## config.mk

```make
export PLATFORM = ihp-sg13g2
export DESIGN_NAME = hazard_stall_ctrl
export DESIGN_NICKNAME = d
export VERILOG_FILES = /design/src/rtl/hazard_stall_ctrl_pkg.sv /design/src/rtl/hazard_stall_ctrl_md_busy_seq.sv /design/src/rtl/hazard_stall_ctrl.sv
export SDC_FILE = /design/constraint.sdc
export NUM_CORES = 1
export LEC_CHECK = 0
export ABC_AREA = 1
export BUFFER_PORTS_ARGS = -buffer_cell sg13g2_buf_2
export CAP_MARGIN = 20
export CORE_AREA = 18 18 81 84
export CTS_CLUSTER_DIAMETER = 100
export CTS_CLUSTER_SIZE = 4
export DETAILED_ROUTE_END_ITERATION = 10
export DIE_AREA = 0 0 99 102
export PLACE_DENSITY = 0.78
export SYNTH_ARGS = -nofsm -noshare
export SYNTH_HDL_FRONTEND = slang
export SYNTH_SLANG_ARGS = --single-unit
```

## constraint.sdc

```tcl
create_clock -name clk -period 0.9 [get_ports clk]
set_input_delay 0.045 -clock clk [delete_from_list [all_inputs] [get_ports clk]]
set_output_delay 0.045 -clock clk [all_outputs]
set_load 0.03 [all_outputs]
```

## src/rtl/hazard_stall_ctrl_pkg.sv

```systemverilog
// Shared types and constants for the D-stage hazard / stall controller.
// Holds the MD sequencer state type, default MD latencies and the
// single-source hazard check used for both rs and rt.
package hazard_pkg;

  // Value of tuse that means "this operand is not read".
  localparam logic [1:0] TUSE_NONE = 2'd3;

  // Default multiply/divide busy latencies and counter width.
  localparam int MUL_CYCLES_DEFAULT = 5;
  localparam int DIV_CYCLES_DEFAULT = 10;
  localparam int CNT_W_DEFAULT      = 4;

  // Number of D-stage source operands checked (rs, rt).
  localparam int NUM_SRC = 2;

  // $zero register address; it never carries a real dependency.
  localparam logic [4:0] REG_ZERO = 5'd0;

  // State of the multiply/divide busy sequencer.
  typedef enum logic {
    IDLE = 1'b0,
    BUSY = 1'b1
  } md_state_t;

  // True when a D-stage source must wait for a producer in a later stage:
  // the producer writes the same non-zero register and its result arrives
  // later than the consumer needs it.
  function automatic logic src_hazard(
    input logic [4:0] src,
    input logic [1:0] tuse,
    input logic [4:0] a3,
    input logic [1:0] tnew
  );
    return (src != REG_ZERO) && (tuse != TUSE_NONE) && (tuse < tnew) && (src == a3);
  endfunction

endpackage

```

## src/rtl/hazard_stall_ctrl_md_busy_seq.sv

```systemverilog
// Multiply/divide busy sequencer.
// A start in IDLE loads the latency of the requested operation into a
// down-counter; md_busy is high for exactly that many cycles starting the
// cycle after the start, and md_done marks the final busy cycle. Both
// outputs are registered. Starts arriving while busy are ignored.
module md_busy_seq
  import hazard_pkg::*;
#(
  parameter int MUL_CYCLES = MUL_CYCLES_DEFAULT,
  parameter int DIV_CYCLES = DIV_CYCLES_DEFAULT,
  parameter int CNT_W      = CNT_W_DEFAULT
) (
  input  logic clk,
  input  logic reset,
  input  logic start,
  input  logic div,
  output logic md_busy,
  output logic md_done
);

  localparam logic [CNT_W-1:0] MUL_LOAD = CNT_W'(MUL_CYCLES);
  localparam logic [CNT_W-1:0] DIV_LOAD = CNT_W'(DIV_CYCLES);
  localparam logic [CNT_W-1:0] CNT_ONE  = CNT_W'(1);
  localparam logic [CNT_W-1:0] CNT_TWO  = CNT_W'(2);

  md_state_t        state_reg;
  logic [CNT_W-1:0] cnt_reg;
  logic             md_busy_reg;
  logic             md_done_reg;
  logic [CNT_W-1:0] load_val;

  // Latency for the operation being started this cycle.
  assign load_val = div ? DIV_LOAD : MUL_LOAD;

  // FSM with counter; busy/done are computed for the next state so they
  // leave the flops already aligned with the busy window.
  always_ff @(posedge clk) begin
    if (reset) begin
      state_reg   <= IDLE;
      cnt_reg     <= '0;
      md_busy_reg <= 1'b0;
      md_done_reg <= 1'b0;
    end else begin
      case (state_reg)
        IDLE: begin
          if (start) begin
            state_reg   <= BUSY;
            cnt_reg     <= load_val;
            md_busy_reg <= 1'b1;
            // A one-cycle operation is done in its first busy cycle.
            md_done_reg <= (load_val == CNT_ONE);
          end else begin
            md_busy_reg <= 1'b0;
            md_done_reg <= 1'b0;
          end
        end
        BUSY: begin
          // Treat a zero count as final too, so a bad latency cannot wrap.
          if (cnt_reg <= CNT_ONE) begin
            state_reg   <= IDLE;
            cnt_reg     <= '0;
            md_busy_reg <= 1'b0;
            md_done_reg <= 1'b0;
          end else begin
            cnt_reg     <= cnt_reg - CNT_ONE;
            md_busy_reg <= 1'b1;
            md_done_reg <= (cnt_reg == CNT_TWO);
          end
        end
        default: begin
          state_reg   <= IDLE;
          cnt_reg     <= '0;
          md_busy_reg <= 1'b0;
          md_done_reg <= 1'b0;
        end
      endcase
    end
  end

  assign md_busy = md_busy_reg;
  assign md_done = md_done_reg;

endmodule

```

## src/rtl/hazard_stall_ctrl.sv

```systemverilog
// D-stage stall controller for the 5-stage core.
// Compares D-stage source registers against the E and M destinations using
// tuse/tnew timing, adds MD-unit busy stalls, and drives PC/F-D enables and
// the D/E bubble. Stall is purely combinational from inputs and MD state.
// Optional stall-cycle statistics counter: define HAZARD_STALL_STATS_EN.
module hazard_stall_ctrl
  import hazard_pkg::*;
#(
  parameter int MUL_CYCLES = MUL_CYCLES_DEFAULT,
  parameter int DIV_CYCLES = DIV_CYCLES_DEFAULT,
  parameter int CNT_W      = CNT_W_DEFAULT
) (
  input  logic        clk,
  input  logic        reset,
  input  logic [4:0]  d_rs,
  input  logic [4:0]  d_rt,
  input  logic [1:0]  d_tuse_rs,
  input  logic [1:0]  d_tuse_rt,
  input  logic        d_is_md,
  input  logic [4:0]  e_a3,
  input  logic [1:0]  e_tnew,
  input  logic [4:0]  m_a3,
  input  logic [1:0]  m_tnew,
  input  logic        e_md_start,
  input  logic        e_md_div,
  output logic        pc_en,
  output logic        fd_en,
  output logic        de_bubble,
  output logic        md_busy,
  output logic        md_done,
  output logic [31:0] stall_cnt
);

  logic [4:0]         src_addr [NUM_SRC];
  logic [1:0]         src_tuse [NUM_SRC];
  logic [NUM_SRC-1:0] src_stall;
  logic               stall_md;
  logic               stall;

  // Operand table: index 0 is rs, index 1 is rt.
  assign src_addr[0] = d_rs;
  assign src_addr[1] = d_rt;
  assign src_tuse[0] = d_tuse_rs;
  assign src_tuse[1] = d_tuse_rt;

  // Per-operand data hazard against the E and M producers.
  genvar gi;
  generate
    for (gi = 0; gi < NUM_SRC; gi++) begin : g_src
      assign src_stall[gi] = src_hazard(src_addr[gi], src_tuse[gi], e_a3, e_tnew)
                           | src_hazard(src_addr[gi], src_tuse[gi], m_a3, m_tnew);
    end
  endgenerate

  // MD instructions wait while the unit is busy or being started from E.
  assign stall_md = d_is_md & (md_busy | e_md_start);

  // Any source of stall collapses into one hold + one bubble.
  assign stall     = (|src_stall) | stall_md;
  assign pc_en     = ~stall;
  assign fd_en     = ~stall;
  assign de_bubble = stall;

  md_busy_seq #(
    .MUL_CYCLES (MUL_CYCLES),
    .DIV_CYCLES (DIV_CYCLES),
    .CNT_W      (CNT_W)
  ) u_md_busy_seq (
    .clk     (clk),
    .reset   (reset),
    .start   (e_md_start),
    .div     (e_md_div),
    .md_busy (md_busy),
    .md_done (md_done)
  );

`ifdef HAZARD_STALL_STATS_EN
  logic [31:0] stall_cnt_reg;

  // Saturating count of stalled cycles.
  always_ff @(posedge clk) begin
    if (reset) begin
      stall_cnt_reg <= '0;
    end else if (stall && (stall_cnt_reg != 32'hFFFF_FFFF)) begin
      stall_cnt_reg <= stall_cnt_reg + 32'd1;
    end
  end

  assign stall_cnt = stall_cnt_reg;
`else
  assign stall_cnt = 32'd0;
`endif

endmodule

```

==> summary.md, run 1 <==
| Metric | Value |
|---|---|
| Status | `finished, final reports clean` |
| Post-Syn Area per Cell | `~10 sq um` |
| Nets | `239` |
| Max Root-Sink Buffers | `2` |
| Crit Path Max Fanout | `4` |
| I/O pins | `70` |
| Commonest non-fill, non-tap cell in the layout | `buf_2` |
| Slowest-stage cell, CP | `dfrbpq_1` |
| Post-cts sizing count | `0` |
| Fin crit share | `between 80 and 90%` |
| Final setup TNS | `0 ns` |
| Diodes inserted | `0` |
| Clk sinks | `6` |
| Fillers | `288` |
| Global-route wire length before repair | `5997 microns` |
| Final setup fails | `0` |
| Worst-skew pair later-pin latency | `between 0.1 and 0.15 ns` |
| Max-fanout violation count | `0` |
| Cells after Synth | `161` |
| Initial antenna violation count | `0` |
| Worst reg2reg path startpoint | `u_md_busy_seq.md_busy` |
| Detailed placement HPWL | `between 3000 and 4000 microns` |
| Clock Pin Slew Worst Setup and Hold Paths | `0.04 ns` |
| Share of post-route cells with drive strength above 1 | `about 37%` |
| Min Clock Period, post-route | `0.7951 ns` |
| Setup bufs post-CTS | `0` |
| Final Max Slew Viols | `0` |
| Drt total wl | `3952 microns` |
| Initial Util | `a little over two fifths` |
| Seq cells post-synth | `6` |
| Worst Skew | `0.0001228 ns` |
| Pre-Repair DR Iteration Count | `4` |
| Die Wd | `roughly 99 microns` |
| Largest net degree at the start of global routing | `7` |
| WP data required | `0.85 ns` |
| Most frequent cells in the layout | `buf_2 (40), tielo (32), nand2_1 (31)` |
| H-tree depth | `1` |
| Cell Chain, Critical Path | `o21ai_1 > nand2_1 > nor2b_2 > buf_2` |
| Number of global-route vias before repair | `approximately 900` |
| Total CTS buffers | `3` |
| Buf+Inv Stages, Crit Path | `1` |
| Reg2Reg Setup Slack | `around 0.14 ns` |
| Die height | `around 100 microns` |
| Synth cell types | `25` |
| Max Clk Rate | `1258 MHz` |
| DRT iter0 DRCs | `30` |
| Max-slew headroom | `93.30%` |
| Max FFs per register | `4` |
| All-layer global routing usage | `5.350%` |
| Setup WS post-layout | `0.1049 ns` |
| Cell family with most CP delay | `flip-flops` |
| Antenna-violating nets left | `0` |
| Row Count | `17` |
| Min-delay src | `reset` |
| Area of the core | `4010 sq um` |
| Die ar. | `10100 sq um` |
| Routability congestion estimate | `about 0.49` |
| Via count | `860` |
| Input/output buffers | `37` |
| CTS root buffer | `buf_2` |
| Area grow syn2layout | `23.04%` |
| Arr. time, crit path | `0.75 ns` |
| Total number of yosys warnings | `1` |
| TAP cells | `0` |
| Total gr overflow | `0` |
| P_leak | `121.7 nW` |
| Crit Path Class | `reg2out` |
| Critical R2R Capture | `u_md_busy_seq.cnt_reg[0]` |
| FF-to-FF path depth | `3` |
| Hold Path Stages | `2` |
| Crit start category | `flip-flop` |
| Vias per cell | `4.216` |
| Cell Pwr Density | `416.8 nW/um^2` |
| Post-Place Setup Slack | `0.1299 ns` |
| CTS tree | `done` |
| Hold-fix buffers, CTS | `0` |
| Setup crit end kind | `output port` |
| Number of remaining DRC errors | `0` |
| Hold Path End | `u_md_busy_seq.md_busy` |
| Hold crit path type | `in2reg` |
| Final hold violations | `0` |
| Peak VDD IR | `about 0.0048 V` |
| RSZ-0062 raised after global routing | `false` |
| Max-cap viol count | `0` |
| Largest stage delay on the critical path | `0.20 ns` |
| Seq/Total Area, Yosys | `17.44%` |
| Mapped Area | `1686 sq um` |
| Slew @ Worst Pin | `around 0.17 ns` |
| DR WL/cell | `approximately 19 microns` |
## stage by stage
step	hold WS, ns	instances	utilization [%]	power (mW)	cell area (sq um)
2_1_floorplan	0.09772	197	-	0.6583	1950
3_3_place_gp	0.2059	201	51.04	0.7372	2047
3_5_place_dp	0.2080	201	51.04	0.7402	2047
4_1_cts	0.05630	204	51.72	0.8643	2074
5_1_grt	0.05702	204	51.72	0.9188	2074
6_report	0.06211	204	51.72	0.8644	2074
## cells by family (layout without fill, tap and decap cells)
group | Yosys count | count (layout) | share of synthesized area, %
AOI/OAI and AO/OA | 11 | 11 | 7.100
xor gates and xnor gates | 14 | 14 | 12.06
buffers and inverters | 51 | 58 | 21.96
DFF | 6 | 6 | 17.44
other | 2 | 38 | 0.8612
and+or+nand+nor | 77 | 77 | 40.58
## metal layers
layer | track usage [%] | vias up | routed length (microns)
Metal2 | 15.51 | 339 | 2601
Metal1 | - | 517 | -
Metal3 | 6.800 | 4 | 1333
Metal4 | 0 | 0 | 16
Metal5 | 0 | - | 0
## report_power, final
part	switching [mW]	internal, mW	total [mW]
Combinational	0.233	0.118	0.351
Clock	0.0552	0.0653	0.121
Sequential	0.0101	0.383	0.393
Total	0.298	0.566	0.864
## worst max path at each step
stage                               start  endpoint  slack, ns  cells after the start
floorplan           u_md_busy_seq.md_busy     pc_en       0.07                      4
global placement                  d_rt[3]     pc_en       0.14                     12
detailed placement                d_rt[3]     fd_en       0.13                     12
CTS                 u_md_busy_seq.md_busy     fd_en       0.09                      4
global route        u_md_busy_seq.md_busy     pc_en       0.02                      4
finish              u_md_busy_seq.md_busy     fd_en       0.10                      4
## cells in the mapped netlist, drive strengths merged
cell type  instances  area share [%]
buf               33              14
nor2b              2             1.3
a221oi             2             1.7
dfrbpq             6              17
o21ai              1            0.54
nor3               2             1.5
a21oi              6             3.6
nor4               4             2.6
nor2              22              12
nand2             40              19
a22oi              2             1.3
inv               18             7.8
xor2               4             3.4
tiehi              1            0.43
tielo              1            0.43
nand2b             2             1.1
nand3              5             2.7
xnor2             10             8.6
## worst reg2reg max path: stages, from the launching register on
cell and delay (ns):
dfrbpq_1 0.20, nor2_1 0.16, a21oi_1 0.09, a221oi_1 0.16
## area by class of cell
class                           instances  area (sq um)  area share, %
Tie cell                               38         275.8          13.30
Inverter                               18         130.6          6.299
Timing Repair Buffer                   37         335.7          16.19
Clock buffer                            3         27.22          1.312
Multi-Input combinational cell        102          1011          48.73
Sequential cell                         6         293.9          14.17
Note: power is estimated with default switching activity, not from simulation.
==> run 2: changes to the inputs <==
ABC_AREA = not set   (was 1)
PLACE_DENSITY = 0.71   (was 0.78)
==> run 2 against run 1 <==
- the run now ends with setup timing unresolved
- clock power up 23%
- utilization increased by 0.68 points
- setup slack worse by 0.20 ns
- critical path depth is 4 higher
- largest cell class unchanged
- highest routed layer unchanged
==> summary.md, run 2 <==
| Metric | Value |
|---|---|
| Status | `finished with violations` |
| Failing checks | `setup timing` |
| WP data required | `between 0.8 and 0.9 ns` |
| Cell Pwr Density | `around 440 nW/um^2` |
| DR WL/cell | `22.28 microns` |
| DR WL Metal4 | `210 microns` |
| Synth area leader | `dfrbpq_1` |
| Row Count | `17` |
| Seq cells post-synth | `6` |
| Synth cell types | `25` |
| TAP cells | `0` |
| Largest stage delay on the critical path | `0.20 ns` |
| Routed wl Metal3 | `1618 microns` |
| Total CTS buffers | `3` |
| Count leader, synth | `buf_1` |
| I/O pins | `70` |
| Detailed placement HPWL | `around 3500 microns` |
| Die height | `102 microns` |
| Fin crit share | `111.0%` |
| Global-route wire length before repair | `approximately 6300 microns` |
| Max Clk Rate | `1001 MHz` |
| Number of remaining DRC errors | `0` |
| Diodes inserted | `0` |
| Initial Util | `35.48%` |
| Highest routed layer | `Metal4` |
| Hold-fix buffers, CTS | `0` |
| Die Wd | `99 microns` |
| Setup crit end | `pc_en` |
| Most common cell on crit path | `a221oi_1` |
| CP startpoint | `d_tuse_rs[0]` |
| DRT iter0 DRCs | `51` |
| Cell Chain, Critical Path | `buf_16 > nand3b_1 > a221oi_1 > nand4_1 > a221oi_1 > buf_1 > nor3_2 > buf_8` |
| Share of post-route cells with drive strength above 1 | `24.19%` |
| Final Max Slew Viols | `0` |
| Synth cell count leaders | `buf_1 (33), xor2_1 (15), nor2_1 (9)` |
| Worst Skew | `0.003942 ns` |
| Arr. time, crit path | `0.95 ns` |
| Final hold violations | `0` |
| Worst-skew pair later-pin latency | `0.15 ns` |
| Crit Path Max Fanout | `3` |
| Max-cap viol count | `0` |
| Finished Layout Cells | `186` |
| Primary FF master, synth | `dfrbpq_1` |
| Cells after Synth | `about 120` |
| Antenna-violating nets left | `0` |
| CTS root buffer | `buf_2` |
| Initial antenna violation count | `0` |
| Setup crit end kind | `output port` |
| CTS tree | `done` |
| RSZ-0062 raised after global routing | `true` |
| Area grow syn2layout | `47.70%` |
| Cell family with most CP delay | `compound AO/OA/AOI/OAI gates` |
| Post-Syn Area per Cell | `11.47 sq um` |
| Reg2Reg Setup Slack | `0.14 ns` |
| Min Hold Slack | `0.05240 ns` |
| FF-to-FF path depth | `5` |
| H-tree depth | `1` |
| Input/output buffers | `37` |
| Total number of yosys warnings | `1` |
| Vias per cell | `between 4 and 5` |
| Hold crit path type | `in2reg` |
| Final setup fails | `3` |
| Max-slew headroom | `between 90% and 100%` |
| Commonest non-fill, non-tap cell in the layout | `buf_2` |
| Critical R2R Capture | `u_md_busy_seq.cnt_reg[3]` |
| Peak VDD IR | `between 0.001 and 0.0015 V` |
| Drt total wl | `4144 microns` |
| Max FFs per register | `4` |
| Max-fanout violation count | `0` |
| Routability congestion estimate | `between 0.5 and 0.6` |
| P_leak | `roughly 130 nW` |
| Post-Place Setup Slack | `-0.1323 ns` |
| Crit Path Class | `in2out` |
| Slew @ Worst Pin | `0.1686 ns` |
| Max Root-Sink Buffers | `2` |
| Pre-Repair DR Iteration Count | `4` |
| All-layer global routing usage | `around 6%` |
| Via count | `894` |
| Mapped Area | `approximately 1400 sq um` |
| Total gr overflow | `0` |
| Crit start category | `input port` |
| Number of global-route vias before repair | `1005` |
| Most frequent cells in the layout | `buf_2 (33), tielo (32), buf_1 (18)` |
| Setup WS post-layout | `-0.09902 ns` |
| Final core occ | `52.40%` |
| Worst reg2reg path startpoint | `u_md_busy_seq.md_busy` |
| # placed instances | `about 180` |
| Min Clock Period, post-route | `0.9990 ns` |
| Nets | `220` |
| Seq/Total Area, Yosys | `20.66%` |
| Clock Pin Slew Worst Setup and Hold Paths | `about 0.05 ns` |
| Synth top area share | `roughly a fifth` |
| Top cells by area, synth | `dfrbpq_1 (21%), buf_1 (17%), xor2_1 (15%), nor2_1 (4.6%), nand2b_1 (4.5%)` |
| Clk sinks | `6` |
| Buf+Inv Stages, Crit Path | `3` |
| Area of the core | `4010 sq um` |
| Die ar. | `10100 sq um` |
| Wl on Metal2 | `2316 microns` |
| CP Depth | `8` |
| Slowest-stage cell, CP | `a221oi_1` |
| Largest net degree at the start of global routing | `7` |
-- run 2: routing by layer --
metal	vias to the layer above	track usage [%]
Metal1	477	-
Metal2	386	14.90
Metal3	31	8.213
Metal4	0	1.034
Metal5	-	0
-- run 2: layout make-up --
class / instances / area [sq um]
fillers: 234 / 1909
multi-input cells: 79 / 867.3
inverters: 4 / 21.77
tie cells: 38 / 275.8
flip-flops and latches: 6 / 295.7
clock buffers: 4 / 34.47
repair buffers: 55 / 606.0
-- run 2: worst min path at each step --
stage           from                        to  slack [ns]  depth (start not counted)
3_3_place_gp   reset  u_md_busy_seq.cnt_reg[0]        0.21                          2
2_1_floorplan  reset  u_md_busy_seq.cnt_reg[0]         0.1                          1
5_1_grt        reset  u_md_busy_seq.cnt_reg[0]        0.05                          2
6_report       reset  u_md_busy_seq.cnt_reg[0]        0.05                          2
4_1_cts        reset  u_md_busy_seq.cnt_reg[0]        0.05                          2
3_5_place_dp   reset  u_md_busy_seq.cnt_reg[0]        0.22                          2
-- run 2: report_power, final --
group | internal (mW) | total (mW) | switching (mW)
clock network | 0.0781 | 0.149 | 0.0712
logic | 0.163 | 0.386 | 0.223
registers | 0.385 | 0.399 | 0.0142
total | 0.626 | 0.935 | 0.308
-- run 2: cell families (layout without fill, tap and decap cells) --
| group | Yosys count | count (layout) | share of synthesized area [%] |
|---|---|---|---|
| compound gates | 17 | 17 | 12.37 |
| xor+xnor | 19 | 19 | 19.39 |
| buf+inv | 37 | 63 | 18.37 |
| flops | 6 | 6 | 20.66 |
| other cells | 2 | 38 | 1.020 |
| simple gates | 43 | 43 | 28.19 |
-- run 2: metrics by stage --
step	cell area, sq um	total power, mW	setup TNS [ns]
after detailed placement	1912	0.7330	-0.3607
final	2101	0.9347	-0.2495
after floorplan	1695	0.6410	0
after global placement	1912	0.7272	-0.3175
after CTS	2087	0.9239	-0.2291
after global routing	2101	0.9884	-0.4846
-- run 2: timing repair --
action / CTS / global route
gates resized for setup: 11 / 1
setup buffers: 1 / 0
setup endpoints to repair: 3 / 3
pin swaps: 8 / 2
-- run 2: worst reg2reg max path: stages (launching register included) --
cell and delay (ns):
dfrbpq_2 0.20, buf_1 0.13, inv_1 0.09, nand2_1 0.05, a21oi_1 0.06, nor3_1 0.09
==> run 3: changes to the inputs <==
PLACE_DENSITY = 0.72   (was 0.71)
SYNTH_HIERARCHICAL = 1   (was not set)
clock period = 1.3 ns   (was 0.9 ns; I/O delays follow)
==> run 3 against run 2 <==
- the run now ends clean
- first-iteration DRC count rose by 55%
- non-clock buffer count fell by 17
- critical path depth fell by 1
- clock power fell by 39%
- setup slack improved by 0.46 ns
- register-to-register slack improved by 0.36 ns
- critical path type unchanged
- sequential power fell by 31%
- sequential share of layout area rose by 1.9 points
- clock-buffer cell count fell by 1
- via count fell by 7.6%
- synthesized area rose by 1.4%
- synthesized cell count did not move
==> summary.md, run 3 <==
| Metric | Value |
|---|---|
| Status | `finished, final reports clean` |
| Peak VDD IR | `0.001877 V` |
| Global-route wire length before repair | `~5800 microns` |
| Finished Layout Cells | `168` |
| Initial Util | `35.97%` |
| Min Clock Period, post-route | `0.9438 ns` |
| Largest stage delay on the critical path | `0.15 ns` |
| Routability congestion estimate | `0.5043` |
| Final core occ | `45.75%` |
| # placed instances | `165` |
| Max FFs per register | `4` |
| Most frequent cells in the layout | `buf_2 (40), tielo (32), xnor2_1 (14)` |
| Final Max Slew Viols | `0` |
| Mapped Area | `1442 sq um` |
| Worst-skew pair later-pin latency | `0.15 ns` |
| Max-slew headroom | `92.21%` |
| Slew @ Worst Pin | `0.1954 ns` |
| Die ar. | `10100 sq um` |
| Synth top area share | `20.38%` |
| Most common cell on crit path | `buf_2` |
| Setup crit end kind | `output port` |
| Top cells by area, synth | `dfrbpq_1 (20%), buf_1 (17%), xnor2_1 (14%), xor2_1 (6.0%), o21ai_1 (4.4%)` |
| RSZ-0062 raised after global routing | `false` |
| Max-cap viol count | `0` |
| Hold Path Stages | `2` |
| Post-cts sizing count | `0` |
| I/O pins | `70` |
| Number of remaining DRC errors | `0` |
| Total CTS buffers | `3` |
| Count leader, synth | `buf_1` |
| Seq cells post-synth | `6` |
| Diodes inserted | `0` |
| Row Count | `17` |
| Total number of yosys warnings | `4` |
| Initial antenna violation count | `0` |
| Hold crit path type | `in2reg` |
| Min Hold Slack | `0.07152 ns` |
| Pre-Repair DR Iteration Count | `4` |
| Nets | `203` |
| Hold-fix buffers, CTS | `0` |
| DR WL/cell | `between 20 and 25 microns` |
| Cell Pwr Density | `320.6 nW/um^2` |
| Arr. time, crit path | `0.88 ns` |
| Final setup TNS | `0 ns` |
| Clk sinks | `6` |
| Setup bufs post-CTS | `0` |
| Number of global-route vias before repair | `between 800 and 900` |
| Seq/Total Area, Yosys | `20.38%` |
| Slowest-stage cell, CP | `a221oi_1` |
| Die height | `approximately 100 microns` |
| Via count | `between 800 and 900` |
| Max-fanout violation count | `0` |
| Crit Path Max Fanout | `4` |
| Post-Place Setup Slack | `0.3547 ns` |
| Largest net degree at the start of global routing | `9` |
| All-layer global routing usage | `under 10%` |
| P_leak | `139.3 nW` |
| Die Wd | `about 99 microns` |
| FF-to-FF path depth | `4` |
| Synth cell count leaders | `buf_1 (33), xnor2_1 (14), inv_1 (7), o21ai_1 (7)` |
| H-tree depth | `1` |
| CTS root buffer | `buf_2` |
| Primary FF master, synth | `dfrbpq_1` |
| Final setup fails | `0` |
| Worst Skew | `0.003075 ns` |
| Area grow syn2layout | `27.17%` |
| Detailed placement HPWL | `3547 microns` |
| TAP cells | `0` |
| Drt total wl | `3983 microns` |
| Max Root-Sink Buffers | `2` |
| Total gr overflow | `0` |
| Synth area leader | `dfrbpq_1` |
| Final hold violations | `0` |
| Crit Path Class | `in2out` |
| Share of post-route cells with drive strength above 1 | `25.60%` |
| Cell Chain, Critical Path | `buf_2 > or2_1 > a221oi_1 > nand4_1 > a21o_1 > and3_1 > buf_2` |
| Clock Pin Slew Worst Setup and Hold Paths | `around 0.04 ns` |
| Commonest non-fill, non-tap cell in the layout | `buf_2` |
| CTS tree | `done` |
| Antenna-violating nets left | `0` |
| Cells after Synth | `about 120` |
| Input/output buffers | `37` |
| Fin crit share | `approximately 73%` |
| Synth cell types | `28` |
| Crit start category | `input port` |
| Fillers | `about 270` |
| DRT iter0 DRCs | `79` |
| Post-Syn Area per Cell | `11.63 sq um` |
| WP data required | `1.24 ns` |
| Setup WS post-layout | `0.3562 ns` |
| Area of the core | `4010 sq um` |
| Max Clk Rate | `1060 MHz` |
| Vias per cell | `a little under 5` |
==> run 3: changes by cell type after synthesis, sizes merged, moves of 2 or more <==
cell    delta
xnor2     +10
xor2       -9
nor2       -6
nand2b     -4
nor3       -4
inv        +3
nand3      +3
nor2b      +3
and2       +2
==> run 3: power by group <==
part / total [mW] / internal (mW) / switching [mW]
registers: 0.274 / 0.265 / 0.00861
clock network: 0.0904 / 0.0454 / 0.0449
logic: 0.224 / 0.0807 / 0.143
total: 0.588 / 0.391 / 0.197
==> run 3: metal layers <==
layer	global-route usage, %	routed length [microns]	up-vias
Metal1	-	-	439
Metal3	7.878	1764	25
Metal2	13.35	2050	362
Metal4	0.4701	168	0
Metal5	0	0	-
==> run 3: layout make-up <==
class | instances | area, sq um | share of cell area [%]
Multi-Input combinational cell | 76 | 856.4 | 46.69
Timing Repair Buffer | 38 | 342.9 | 18.69
Sequential cell | 6 | 293.9 | 16.02
Tie cell | 38 | 275.8 | 15.03
Inverter | 7 | 38.10 | 2.077
Clock buffer | 3 | 27.22 | 1.484
==> run 3: cell families after synthesis <==
logic type / synth area share (%)
AO/OA/AOI/OAI: 12.95
XOR/XNOR: 20.13
buffers and inverters: 19.25
flip-flops: 20.38
other: 1.006
AND/OR/NAND/NOR: 26.29
==> run 3: metrics by stage <==
stage	instance area (sq um)	total power, mW
2_1_floorplan	1704	0.4382
3_3_place_gp	1807	0.4900
3_5_place_dp	1807	0.4941
4_1_cts	1834	0.5852
5_1_grt	1834	0.6182
6_report	1834	0.5881
==> run 3: final timing paths <==
check / from / end / slack, ns
setup / recovery: d_rt[3] / pc_en / 0.36
hold / removal: reset / u_md_busy_seq/cnt_reg[1] / 0.07
setup reg to reg: u_md_busy_seq/md_busy / u_md_busy_seq/cnt_reg[3] / 0.50
hold reg to reg: u_md_busy_seq/cnt_reg[3] / u_md_busy_seq/cnt_reg[3] / 0.35
==> run 3: worst max-delay path: cells and delay by family <==
kind / cells / cell delay [ns]
AOI/OAI and AO/OA: 2 / 0.29
buffers and inverters: 2 / 0.18
and+or+nand+nor: 3 / 0.35
